==> src/rtl/shared_output_arbiter.sv <==
// Round-robin arbiter for one shared output; ARB_TIMEOUT_EN adds a MAX_HOLD tenure limit with timeout pulse.
// Latency: grant one cycle after req is sampled; at least one dead (GAP) cycle between tenures.
// Backpressure: none; a requester holds req until served, an owner keeps grant until it drops req.
module shared_output_arbiter #(
  parameter int NUM_REQ  = 4,
  parameter int MAX_HOLD = 8
) (
  input  logic               clock,
  input  logic               reset_n,
  input  logic [NUM_REQ-1:0] req,
  output logic [NUM_REQ-1:0] grant,
  output logic [2:0]         owner,
  output logic               busy,
  output logic               timeout
);

  localparam int PTR_W = (NUM_REQ > 2) ? $clog2(NUM_REQ) : 1;

  localparam logic [1:0] ST_IDLE  = 2'd0;
  localparam logic [1:0] ST_GRANT = 2'd1;
  localparam logic [1:0] ST_GAP   = 2'd2;

  if (NUM_REQ < 2 || NUM_REQ > 8 || MAX_HOLD < 2 || MAX_HOLD > 255) begin : g_param_check
    $error("shared_output_arbiter: NUM_REQ must be 2..8 and MAX_HOLD 2..255");
  end

  logic [1:0]         state_q,   state_d;
  logic [NUM_REQ-1:0] grant_q,   grant_d;
  logic [2:0]         owner_q,   owner_d;
  logic               busy_q,    busy_d;
  logic               timeout_q, timeout_d;
  logic [PTR_W-1:0]   rr_ptr_q,  rr_ptr_d;

  logic               hi_vld, lo_vld;
  logic [2:0]         hi_idx, lo_idx, win_idx;
  logic [PTR_W-1:0]   ptr_nxt;
  logic               owner_req;

  // Descending scan: the last hit seen is the lowest index, both overall and at/above rr_ptr.
  always_comb begin
    hi_vld = 1'b0;
    hi_idx = 3'd0;
    lo_vld = 1'b0;
    lo_idx = 3'd0;
    for (int i = NUM_REQ - 1; i >= 0; i--) begin
      if (req[i]) begin
        lo_vld = 1'b1;
        lo_idx = 3'(i);
        if (i >= int'(rr_ptr_q)) begin
          hi_vld = 1'b1;
          hi_idx = 3'(i);
        end
      end
    end
  end

  assign win_idx   = hi_vld ? hi_idx : lo_idx;
  assign ptr_nxt   = (int'(win_idx) == NUM_REQ - 1) ? '0 : PTR_W'(win_idx + 3'd1);
  assign owner_req = |(req & grant_q);

`ifdef ARB_TIMEOUT_EN
  localparam logic [7:0] HOLD_LIM = 8'(MAX_HOLD);
  logic [7:0] hold_q, hold_d;
`endif

  always_comb begin
    state_d   = state_q;
    grant_d   = grant_q;
    owner_d   = owner_q;
    busy_d    = busy_q;
    timeout_d = 1'b0;
    rr_ptr_d  = rr_ptr_q;
`ifdef ARB_TIMEOUT_EN
    hold_d    = hold_q;
`endif
    case (state_q)
      ST_GRANT: begin
        if (!owner_req) begin
          state_d = ST_GAP;
          grant_d = '0;
          busy_d  = 1'b0;
        end
`ifdef ARB_TIMEOUT_EN
        else if (hold_q >= HOLD_LIM) begin
          state_d   = ST_GAP;
          grant_d   = '0;
          busy_d    = 1'b0;
          timeout_d = 1'b1;
        end else if (hold_q != 8'hFF) begin
          hold_d = hold_q + 8'd1;
        end
`endif
      end
      default: begin
        // IDLE and the single GAP cycle both evaluate requests afresh.
        if (lo_vld) begin
          state_d  = ST_GRANT;
          grant_d  = {{(NUM_REQ-1){1'b0}}, 1'b1} << win_idx;
          owner_d  = win_idx;
          busy_d   = 1'b1;
          rr_ptr_d = ptr_nxt;
`ifdef ARB_TIMEOUT_EN
          hold_d   = 8'd1;
`endif
        end else begin
          state_d = ST_IDLE;
          grant_d = '0;
          busy_d  = 1'b0;
        end
      end
    endcase
  end

  always_ff @(posedge clock or negedge reset_n) begin
    if (!reset_n) begin
      state_q   <= ST_IDLE;
      grant_q   <= '0;
      owner_q   <= 3'd0;
      busy_q    <= 1'b0;
      timeout_q <= 1'b0;
      rr_ptr_q  <= '0;
    end else begin
      state_q   <= state_d;
      grant_q   <= grant_d;
      owner_q   <= owner_d;
      busy_q    <= busy_d;
      timeout_q <= timeout_d;
      rr_ptr_q  <= rr_ptr_d;
    end
  end

`ifdef ARB_TIMEOUT_EN
  always_ff @(posedge clock or negedge reset_n) begin
    if (!reset_n) begin
      hold_q <= 8'd0;
    end else begin
      hold_q <= hold_d;
    end
  end
`endif

  assign grant   = grant_q;
  assign owner   = owner_q;
  assign busy    = busy_q;
  assign timeout = timeout_q;

endmodule

==> config.mk <==
export PLATFORM = ihp-sg13g2
export DESIGN_NAME = shared_output_arbiter
export DESIGN_NICKNAME = d
export VERILOG_FILES = /design/src/rtl/shared_output_arbiter.sv
export SDC_FILE = /design/constraint.sdc
export NUM_CORES = 1
export LEC_CHECK = 0
export ABC_AREA = 1
export BUFFER_PORTS_ARGS = -buffer_cell sg13g2_buf_2
export CORE_AREA = 20 20 83 86
export DETAILED_ROUTE_END_ITERATION = 8
export DIE_AREA = 0 0 103 106
export PLACE_DENSITY_LB_ADDON = 0.25
export SLEW_MARGIN = 5
export SYNTH_ARGS = -nofsm -noshare
export SYNTH_HDL_FRONTEND = slang
export SYNTH_SLANG_ARGS = --single-unit
==> constraint.sdc <==
create_clock -name clock -period 1.8 [get_ports clock]
set_input_delay 0.09 -clock clock [delete_from_list [all_inputs] [get_ports clock]]
set_output_delay 0.09 -clock clock [all_outputs]
set_load 0.02 [all_outputs]
# After elaboration in Yosys (flattened, before gate mapping)
# Index checks and enable logic that the tools add are counted.
# op_classes
n_eq_ne	3
n_addsub	1
shifts	1
n_reduce_logical	2
muxes	31
magnitude_cmp	3
bitwise	2
# ops
operator	count
3-bit two-way mux	10
1-bit two-way mux	14
4-bit two-way mux	3
2-bit two-way mux	4
4-bit bitwise AND	1
1-bit by 2-bit >= comparator with 1-bit output, first input constant	2
4-bit OR reduction	1
1-bit by 3-bit left shift with 4-bit output, first input constant	1
3-bit equality test, second input constant	1
2-bit by 1-bit adder with 2-bit output, second input constant	1
2-bit by 1-bit equality test with 1-bit output, second input constant	1
2-bit >= comparator, first input constant	1
2-bit inequality test, second input constant	1
2-bit AND reduction	1
1-bit inverter	1
# word_totals
inputBits	6
output_inout_bits	9
reg_bits	12
elab_cells	48

# Logic depth before layout (Yosys ltp)
# Gate-level depths: netlist of run 1.
# logic_depth
depth_word	11
mapped_depth	10
depth_no_buf	10

# Least setup slack after synthesis of run 1
# Ideal clock, no wire load.
# synth_path
path_type	flip-flop to flip-flop
start	reg rr_ptr_q[1]
end	reg rr_ptr_q[1]
synth_period_minus_slack_ps	796
setup_slack_ps	1004
required_time_ps	1683
stages_incl_launch_ff	9
arrival_time_ps	679
setup_ps	117
path_buffers	0
cell_sequence	dfrbpq_1 > nand2_2 > a21oi_1 > nand3_1 > nand2_2 > nand2_2 > nand2_2 > nand2_2 > nand2_2
# synth_via
elab_chain_cells	10
elab_cells_between_ends	19
cone_classes	add/sub (1); order compare (3); eq/ne (1); mux (14)
# synth_lines
element	line_no	text
start: declaration	32	logic [PTR_W-1:0] rr_ptr_q, rr_ptr_d;
start signal: assignment	128	rr_ptr_q <= rr_ptr_d;
2-bit >= comparator	49	if (i >= int'(rr_ptr_q)) begin
3-bit two-way mux / 1-bit two-way mux (equally long branches)	49	
3-bit two-way mux / 1-bit two-way mux (equally long branches)	46	if (req[i]) begin
3-bit two-way mux / 1-bit two-way mux (equally long branches)	49	
3-bit two-way mux / 1-bit two-way mux (equally long branches)	46	
3-bit two-way mux / 1-bit two-way mux (equally long branches)	49	
3-bit two-way mux / 1-bit two-way mux (equally long branches)	46	
3-bit two-way mux *	57	assign win_idx = hi_vld ? hi_idx : lo_idx;
2-bit by 1-bit adder with 2-bit output / 3-bit equality test (equally long branches)	58	assign ptr_nxt = (int'(win_idx) == NUM_REQ - 1) ? '0 : PTR_W'(win_idx + 3'd1);
2-bit two-way mux *	58	
# Mark *: on every way between the ends. The rest lies on a longest branch, timed or not.
# A chain may end at the register's enable or synchronous reset.

# Final worst setup path of run 1
# Ends and elaborated chain as after synthesis.

==> results.md, run 1 <==
* Number of well taps at 0
* TritonCTS clock tree: built
* Placement row count at 16
* Nets at 98
* Maximum capacitance violations at 0
* Clock Pin Slew Worst Setup and Hold Paths at 0.05 ns
* Diodes inserted at 0
* Final setup skew at 0.002301 ns
* Slew Limit Fails at 0
* DRC errors left at 0
* Share of layout cells above drive strength 1 at 0.3556
* Achievable frequency at 1127 MHz
* Setup repair after global routing missed its margin: no
* H-tree lvl count at 1
* Maximum fanout encountered on the critical timing path at 4
* Global-route congestion overflow total at 0
* Vertical die dimension at 106 µm
* Slowest Stage Delay on Critical Path at 0.24 ns
* Data required time at the worst endpoint at 1.84 ns
* Type of destination of the critical path: flip-flop
* Total count of hold-check failures in the final report at 0
* Path category of the worst min-delay check: input port to async pin
* Area after DPL at 1154 µm²
* Average cell area after synthesis at 13.93 µm²
* Total clock sinks at 10
* Post-CTS setup buffer count at 0
* Worst-case headroom to the max-slew limit at 0.9177
* Sum of routed wire length over all layers at 1790 µm
* Effective utilization at floorplan at 0.2769
* Number of antenna violations at the first check in global routing at 0
* Crit start category: flip-flop
* Number of filler cells placed in the layout at 264
* Worst voltage drop across the vdd grid at 3.785 mV
* Part of the Yosys area used for sequential elements at 0.4688
* Number of gates given a new drive strength after cts at 0
* Core area at 3774 µm²
* Part of the cycle the worst path needs at 0.4930
* Post-Synthesis Cell Area at 1045 µm²
* Final Setup Violations at 0
* Cells after Synth at 75
* Synth unique cells at 15
* Critical-path cell list: nand2_2 -> nand2_1 -> nand2_1 -> nor2b_1 -> nor2b_2 -> inv_1 -> nand2_2 -> nand2_2 -> nand2_2 -> nand2_2
* Multi-input gate area in the final layout at 457.2 µm²
* Initial DRC Count at 31
* Overall via count from detail_route at 468
* Post-route cell area at 1181 µm²
* Arrival time of data at the critical path endpoint at 0.93 ns
* Synth warn at 1
* I/O pin count at 15
* Pwr dens at 761.0 nW/µm²
* Post-detailed-route wirelength per cell at 19.89 µm
* Final Critical Period at 0.8874 ns
* Die ar. at 10920 µm²
* Pin count of the biggest net entering global routing at 8
* Vias in the first global route at 498
* Number of hold buffers added after CTS at 0
* Clock buffer count from CTS at 3
* Worst skew pair latency at 0.15 ns
* Cell seen most often among critical-path stages: nand2_2
* Number of max-fanout violations in the final report at 0
* Global-route usage over all layers at 0.02582
* Length of the first detailed-routing pass in iterations at 3
* RePlAce Congestion at 0.4707
* Detail Route Antenna Nets at 0
* Total leakage power at 0.1658 µW
* Area growth from synthesis to final layout at 13.02%
* Final sum of negative setup slack at 0 ns
* Slew @ Worst Pin at 0.2063 ns
* Drt via density at 5.200
* Wire length of the first global-routing pass at 2980 µm
* FF+latch count, synth at 10
* Buffer levels on the longest clock path at 2
* Post-DP HPWL at 1517 µm
* Buffer type at the clock tree root: buf_2
* Horizontal extent of the die at 103 µm
* Start-to-end type of the worst setup path: flip-flop to flip-flop
* Area taken by flip-flops and latches at 489.9 µm²
* Status: finished clean
* Slowest library cell on the worst path: dfrbpq_1
* Input/output buffers at 12
cell type report:
class                   count  area share
flip-flops and latches     10      0.4147
multi-input cells          50      0.3871
repair buffers             13     0.09831
inverters                  12     0.06452
clock buffers               3     0.02304
tie cells                   2     0.01229
cells by family (layout without fill, tap and decap cells):
group | count (synthesis) | after routing | synth area share
and+or+nand+nor | 36 | 36 | 0.3003
AOI/OAI and AO/OA | 14 | 14 | 0.1372
buffers and inverters | 14 | 28 | 0.08681
DFF | 10 | 10 | 0.4688
other | 1 | 2 | 0.006944
sequential cells by signal, indices dropped and copies added, names as in the netlist:
| signal | count |
|---|---|
| state_q | 2 |
| rr_ptr_q | 2 |
| owner | 2 |
| grant | 4 |
where the power goes:
part	switching (µW)	internal, µW
registers	45.8	446
clock network	41.8	33.1
logic	206	126
total	293	606
worst max-delay path, delay by kind of cell, from the launching register on:
family	cells	cell delay (ns)
buffers and inverters	1	0.05
DFF	1	0.24
and+or+nand+nor	9	0.49
Yosys cell counts (all sizes together):
cell type / count / area share
tielo: 1 / 0.0069
dfrbpq: 10 / 0.47
nor2b: 3 / 0.033
buf: 2 / 0.014
nand3: 2 / 0.017
nand2: 25 / 0.20
inv: 12 / 0.073
o21ai: 9 / 0.078
a21oi: 5 / 0.059
nor2: 6 / 0.052
placed cells by master (no fill, tap or decap):
cell type  synthesis  routed
tielo              1       2
nand2_1           18      18
nand2_2            7       7
buf_2              0      15
nor2_1             3       3
nor2_2             3       3
o21ai_1            9       9
inv_4              2       2
a21oi_1            2       2
buf_1              2       1
nor2b_1            1       1
inv_1             10      10
dfrbpq_1          10      10
nor2b_2            2       2
a21oi_2            3       3
nand3_1            2       2
final timing paths:
check / startpoint / end / slack (ns) / cells after the start
min in group clock: req[1] / state_q[0] / 0.30 / 5
min reg2reg: owner[1] / owner[1] / 0.31 / 2
max: rr_ptr_q[1] / rr_ptr_q[1] / 0.91 / 10
max reg2reg: rr_ptr_q[1] / rr_ptr_q[1] / 0.91 / 10
min: reset_n / owner[0] / 0.12 / 1
max in group asynchronous: reset_n / grant[0] / 1.41 / 2
through the flow:
step	hold slack (ns)	power [µW]	instances	util	setup slack [ns]
floorplan	0.1870	723.3	76	-	1.004
global placement	0.2847	839.3	87	0.3058	0.9313
detailed placement	0.2871	837.6	87	0.3058	0.9312
CTS	0.1151	913.2	90	0.3130	0.9074
global route	0.1033	964.2	90	0.3130	0.8062
finish	0.1216	898.8	90	0.3130	0.9126
layer usage:
| layer | global-route usage | wire [µm] | share of wire | vias up |
|---|---|---|---|---|
| Metal1 | - | - | - | 266 |
| Metal2 | 0.06345 | 979 | 0.55 | 200 |
| Metal4 | 0 | 15 | 0.0084 | 0 |
| Metal3 | 0.04279 | 794 | 0.44 | 2 |
| Metal5 | 0 | 0 | 0 | - |
No activity file was read; power rests on OpenSTA's default activity.
==> run 2, diff against run 1 <==
==> constraint.sdc (replaced) <==
create_clock -name clock -period 0.8 [get_ports clock]
set_input_delay 0.04 -clock clock [delete_from_list [all_inputs] [get_ports clock]]
set_output_delay 0.04 -clock clock [all_outputs]
set_load 0.02 [all_outputs]
==> run 2 against run 1 <==
Effect of this change: the flow now finishes with violations (setup timing); global-route usage is 0.087 points higher; routed wire length grew 6.8%; sequential share of layout area is 3.0 points lower; clock skew is 0.0019 ns lower; power grew 140%; clock-buffer cell count unchanged; clock power increased by 120%; first-iteration DRC count shrank 45%; sequential power rose by 120%; register-to-register slack got worse by 0.96 ns; critical endpoint unchanged; largest cell class unchanged.
==> results.md, run 2 (same netlist as run 1, synthesis figures left out) <==
* Maximum capacitance violations at 0 (unchanged)
* Share of layout cells above drive strength 1 at 0.4200 (+0.06444)
* Share of the core filled with cells at 0.3399 (+0.02692)
* Area growth from synthesis to final layout at 22.74%
* Logic gate share of total power at 0.415 (+0.046)
* Pin count of the biggest net entering global routing at 8 (unchanged)
* Switching part of the total at 0.3286 (+0.002578)
* Placement row count at 16 (unchanged)
* Worst skew pair latency at 0.15 ns (about the same)
* I/O pin count at 15 (unchanged)
* Number of antenna violations at the first check in global routing at 0 (unchanged)
* Wire length of the first global-routing pass at 3117 µm (+4.6%)
* Clock power frac at 0.077 (-0.006)
* Vertical die dimension at 106 µm (unchanged)
* Path category of the worst min-delay check: input port to async pin
* Post-detailed-route wirelength per cell at 19.12 µm (-3.9%)
* Number of max-fanout violations in the final report at 0 (unchanged)
* Clock Pin Slew Worst Setup and Hold Paths at 0.05 ns (about the same)
* Effective utilization at floorplan at 0.2769 (unchanged)
* Number of well taps at 0 (unchanged)
* TritonCTS clock tree: built
* Achievable frequency at 1179 MHz (+4.6%)
* Horizontal extent of the die at 103 µm (unchanged)
* Global-route congestion overflow total at 0 (unchanged)
* Final Setup Violations at 6 (+6)
* Die ar. at 10920 µm² (unchanged)
* Buffer levels on the longest clock path at 2 (unchanged)
* Maximum fanout encountered on the critical timing path at 4 (unchanged)
* Register share of total power at 0.508 (-0.039)
* Crit start category: flip-flop
* Pwr dens at 1688 nW/µm² (+120%)
* Largest register FFs at 4 (unchanged)
* Data required time at the worst endpoint at 0.84 ns (-1.00 ns)
* Length of the first detailed-routing pass in iterations at 2 (-1)
* Worst-case headroom to the max-slew limit at 0.9405 (+0.02275)
* Clock buffer count from CTS at 3 (unchanged)
* Slowest Stage Delay on Critical Path at 0.22 ns (-0.02 ns)
* Post-route cell area at 1283 µm² (+8.6%)
* Critical R2R Capture: rr_ptr_q[1]
* Drt via density at 5.060 (-2.7%)
* Post-DP HPWL at 1622 µm (+6.9%)
* Area after DPL at 1221 µm² (+5.8%)
* Total count of hold-check failures in the final report at 0 (unchanged)
* Switching power at 711.6 µW (+140%)
* Sum of routed wire length over all layers at 1912 µm (+6.8%)
* Arrival time of data at the critical path endpoint at 0.89 ns (-0.04 ns)
* Most frequent cells in the layout: buf_2 (16), nand2_1 (14), nand2_2 (11)
* Final setup skew at 0.0003558 ns (-0.001945 ns)
* Post-Route Hold Slack at 0.1139 ns (-0.007666 ns)
* Overall via count from detail_route at 506 (+8.1%)
* Critical-path cell list: nand2_2 -> a21oi_2 -> nand3_1 -> nand2_2 -> nand2_2 -> nand2_2 -> nand2_2 -> nand2_2
* Int Power at 1454 µW (+140%)
* Worst-case reg-to-reg path depth at 8 (-2)
* Status: finished with violations
* Slew @ Worst Pin at 0.1493 ns (-0.05706 ns)
* Setup repair after global routing missed its margin: yes
* Global-route usage over all layers at 0.02668 (+0.0008670)
* Type of destination of the critical path: flip-flop
* Worst voltage drop across the vdd grid at 5.314 mV (+40%)
* Reg-to-reg startpoint: rr_ptr_q[1]
* Buffer type at the clock tree root: buf_2
* Register-to-register setup slack at -0.05 ns (-0.96 ns)
* Most common cell after layout, fill and taps aside: buf_2
* Diodes inserted at 0 (unchanged)
* Start-to-end type of the worst setup path: flip-flop to flip-flop
* Slowest library cell on the worst path: dfrbpq_2
* H-tree lvl count at 1 (unchanged)
* DRC errors left at 0 (unchanged)
* Total leakage power at 0.1579 µW (-4.8%)
* Nets at 108 (+10%)
* Cell seen most often among critical-path stages: nand2_2
* Vias in the first global route at 538 (+8.0%)
* Failing checks: setup timing
* Initial DRC Count at 17 (-45%)
* Fin worst setup slack at -0.04814 ns (-0.9608 ns)
* Total clock sinks at 10 (unchanged)
* Slew Limit Fails at 0 (unchanged)
* Final Critical Period at 0.8481 ns (-0.03921 ns)
* Core area at 3774 µm² (unchanged)
* Input/output buffers at 12 (unchanged)
* Part of the cycle the worst path needs at 1.060 (+0.5672)
* Detail Route Antenna Nets at 0 (unchanged)
* RePlAce Congestion at 0.4718 (+0.23%)
-- run 2: changes by cell type in the layout (fill, tap and decap cells not counted), sizes merged --
cell,change
buf,+10
-- run 2: timing repair --
action                     4_1_cts  5_1_grt
setup buffers                    0        1
resized for setup                2        7
setup endpoints to repair        8        9
pin swaps                        1        3
hold buffers                     0        0
-- run 2: area by class of cell --
type | count | area (µm²)
repair buffers | 23 | 190.5
tie cells | 2 | 14.52
multi-input cells | 50 | 477.2
clock buffers | 3 | 27.22
inverters | 12 | 79.83
fillers | 274 | 2491
flip-flops and latches | 10 | 493.5
-- run 2: worst max-delay path, delay by kind of cell, from the launching register on --
kind             cells  cell delay [ns]
flip-flops           1             0.22
AO/OA/AOI/OAI        1             0.07
AND/OR/NAND/NOR      7             0.46
-- run 2: how the worst max path moves through the flow --
stage,start,endpoint,depth (start not counted)
floorplan,rr_ptr_q[1],rr_ptr_q[1],8
global placement,rr_ptr_q[1],grant[0],8
detailed placement,rr_ptr_q[1],rr_ptr_q[1],8
CTS,rr_ptr_q[1],rr_ptr_q[1],8
global route,rr_ptr_q[1],rr_ptr_q[1],8
finish,rr_ptr_q[1],rr_ptr_q[1],8
-- run 2: layer usage --
| metal | vias up | track usage | wire [µm] |
|---|---|---|---|
| Metal4 | 0 | 0 | 6 |
| Metal2 | 219 | 0.06897 | 1091 |
| Metal5 | - | 0 | 0 |
| Metal3 | 2 | 0.04180 | 814 |
| Metal1 | 285 | - | - |
-- run 2: stage by stage --
stage	total power, µW	TNS, ns	std cells	setup WS [ns]
final	2165	-0.1092	100	-0.04814
after global routing	2326	-0.6142	100	-0.1148
after CTS	2156	-0.2207	99	-0.04981
after detailed placement	1978	-0.2858	96	-0.06749
after global placement	1971	-0.3022	96	-0.06098
after floorplan	1627	0	76	0.004009
-- run 2: power groups by stage --
| stage | logic, µW | clock network, µW | registers, µW |
|---|---|---|---|
| final | 899 | 166 | 1100 |
| after global routing | 1020 | 189 | 1120 |
| after CTS | 876 | 174 | 1110 |
| after detailed placement | 871 | 0 | 1110 |
| after global placement | 871 | 0 | 1100 |
| after floorplan | 438 | 0 | 1190 |
==> run 3, diff against run 2 <==
--- a/config.mk
+++ b/config.mk
@@ -6,7 +6,7 @@
 export NUM_CORES = 1
 export LEC_CHECK = 0
 export ABC_AREA = 1
-export BUFFER_PORTS_ARGS = -buffer_cell sg13g2_buf_2
+export BUFFER_PORTS_ARGS = -buffer_cell sg13g2_buf_4
 export CORE_AREA = 20 20 83 86
 export DETAILED_ROUTE_END_ITERATION = 8
 export DIE_AREA = 0 0 103 106
==> run 3 against run 2 <==
Effect of this change: the run still ends with setup timing unresolved; flip-flop and latch count unchanged; global-route usage is essentially flat; clock power about the same; core utilization up 1.4 points; critical path type unchanged; largest power group unchanged.
==> results.md, run 3 (same netlist as run 1, synthesis figures left out) <==
* Slew @ Worst Pin at 0.1361 ns (-0.01319 ns)
* Final Setup Violations at 7 (+1)
* Critical R2R Capture: rr_ptr_q[1]
* I/O pin count at 15 (unchanged)
* Overall via count from detail_route at 490 (-3.2%)
* Path category of the worst min-delay check: input port to async pin
* Final Critical Period at 0.8586 ns (+0.01047 ns)
* Drt via density at 4.949 (-2.2%)
* Reg-to-reg startpoint: rr_ptr_q[1]
* End of the critical path: rr_ptr_q[1]
* Register-to-register setup slack at -0.06 ns (about the same)
* Maximum capacitance violations at 0 (unchanged)
* Buffer levels on the longest clock path at 2 (unchanged)
* Number of filler cells placed in the layout at 261 (-4.7%)
* Vertical die dimension at 106 µm (unchanged)
* Worst-case reg-to-reg path depth at 8 (unchanged)
* Sum of routed wire length over all layers at 1934 µm (+1.2%)
* Type of destination of the critical path: flip-flop
* Number of well taps at 0 (unchanged)
* Detail Route Antenna Nets at 0 (unchanged)
* H-tree lvl count at 1 (unchanged)
* Global-route congestion overflow total at 0 (unchanged)
* Data required time at the worst endpoint at 0.84 ns (about the same)
* Largest register FFs at 4 (unchanged)
* Post-Route Hold Slack at 0.08337 ns (-0.03056 ns)
* Area after DPL at 1285 µm² (+5.2%)
* Number of hold buffers added after CTS at 0 (unchanged)
* Slew Limit Fails at 0 (unchanged)
* Buffer type at the clock tree root: buf_2
* DRC errors left at 0 (unchanged)
* Wire length of the first global-routing pass at 3132 µm (+0.48%)
* Worst voltage drop across the vdd grid at 23.60 mV (+340%)
* Number of antenna violations at the first check in global routing at 0 (unchanged)
* Clock Pin Slew Worst Setup and Hold Paths at 0.05 ns (about the same)
* Post-CTS setup buffer count at 0 (unchanged)
* Worst skew pair latency at 0.15 ns (about the same)
* Nets at 107 (-0.93%)
* Final setup skew at 0.0001268 ns (-0.0002290 ns)
* Worst-case headroom to the max-slew limit at 0.9457 (+0.005259)
* Start-to-end type of the worst setup path: flip-flop to flip-flop
* Part of the cycle the worst path needs at 1.073 (+0.01309)
* Total leakage power at 0.1576 µW (-0.18%)
* Crit start category: flip-flop
* Initial DRC Count at 15 (-2)
* Maximum fanout encountered on the critical timing path at 4 (unchanged)
* Global-route usage over all layers at 0.02688 (+0.0001927)
* Failing checks: setup timing
* Pin count of the biggest net entering global routing at 7 (-1)
* Achievable frequency at 1165 MHz (-1.2%)
* Diodes inserted at 0 (unchanged)
* Status: finished with violations
* Arrival time of data at the critical path endpoint at 0.90 ns (about the same)
* Placement row count at 16 (unchanged)
* Total count of hold-check failures in the final report at 0 (unchanged)
* Core area at 3774 µm² (unchanged)
* Most frequent cells in the layout: nand2_1 (15), buf_4 (12), nand2_2 (10)
* Clock buffer count from CTS at 3 (unchanged)
* Post-route cell area at 1335 µm² (+4.1%)
* Fin worst setup slack at -0.05862 ns (-0.01047 ns)
* Input/output buffers at 12 (unchanged)
* Share of layout cells above drive strength 1 at 0.4040 (-0.01596)
* Vias in the first global route at 540 (+0.37%)
* Number of max-fanout violations in the final report at 0 (unchanged)
* Horizontal extent of the die at 103 µm (unchanged)
* Most common cell after layout, fill and taps aside: nand2_1
* Setup repair after global routing missed its margin: yes
* Effective utilization at floorplan at 0.2769 (unchanged)
* TritonCTS clock tree: built
* Post-DP HPWL at 1588 µm (-2.0%)
* Area growth from synthesis to final layout at 27.78%
* RePlAce Congestion at 0.4708 (-0.21%)
* Length of the first detailed-routing pass in iterations at 4 (+2)
* Crit path launch: rr_ptr_q[1]
* Pwr dens at 1659 nW/µm² (-1.7%)
* Post-detailed-route wirelength per cell at 19.54 µm (+2.2%)
* Total clock sinks at 10 (unchanged)
* Die ar. at 10920 µm² (unchanged)
==> run 3: how the worst min path moves through the flow <==
stage,slack (ns),cells after the start,endpoint,startpoint
2_1_floorplan,0.14,0,grant[0],reset_n
3_3_place_gp,0.24,1,owner[0],reset_n
3_5_place_dp,0.25,1,rr_ptr_q[0],reset_n
4_1_cts,0.08,1,rr_ptr_q[1],reset_n
5_1_grt,0.08,1,rr_ptr_q[1],reset_n
6_report,0.08,1,rr_ptr_q[0],reset_n
==> run 3: final cells by class <==
type                       count  area, µm²  share of cell area
clock buffer                   3      27.22             0.02038
tie                            2      14.52             0.01087
timing repair buffer          22      248.6              0.1861
multi-input combinational     50      473.6              0.3546
inverter                      12      78.02             0.05842
sequential                    10      493.5              0.3696
==> run 3: stage by stage <==
step / power [µW] / setup WS [ns] / util / TNS, ns / instances
after floorplan: 1627 / 0.004009 / - / 0 / 76
after global placement: 2038 / -0.08649 / 0.3404 / -0.3997 / 96
after detailed placement: 2042 / -0.07308 / 0.3404 / -0.3445 / 96
after CTS: 2229 / -0.05244 / 0.3500 / -0.2046 / 99
after global routing: 2358 / -0.1267 / 0.3538 / -0.6983 / 99
final: 2215 / -0.05862 / 0.3538 / -0.1907 / 99
==> run 3: critical path: stages (launching register included) <==
cell      delay, ns
dfrbpq_2       0.22
nor2_2         0.05
a21oi_2        0.07
nand3_1        0.13
nand2_2        0.09
nand2_2        0.07
nand2_2        0.04
nand2_2        0.05
nand2_2        0.03
==> run 3: repair_timing <==
| item | 4_1_cts | 5_1_grt |
|---|---|---|
| resized for setup | 4 | 4 |
| gates cloned | 0 | 0 |
| pin swaps | 2 | 3 |
| endpoints found under the setup margin | 8 | 8 |
==> run 3: power by group <==
group / switching, µW / internal [µW] / total [µW]
logic: 519 / 421 / 940
clock network: 94.2 / 74.4 / 169
registers: 93.6 / 1010 / 1110
total: 707 / 1510 / 2220
==> run 3: per-layer routing <==
layer | up-vias | wire (µm) | part of all wire | GRT usage
Metal4 | 0 | 18 | 0.0093 | 0
Metal1 | 284 | - | - | -
Metal5 | - | 0 | 0 | 0
Metal3 | 4 | 823 | 0.43 | 0.04049
Metal2 | 202 | 1092 | 0.56 | 0.07172
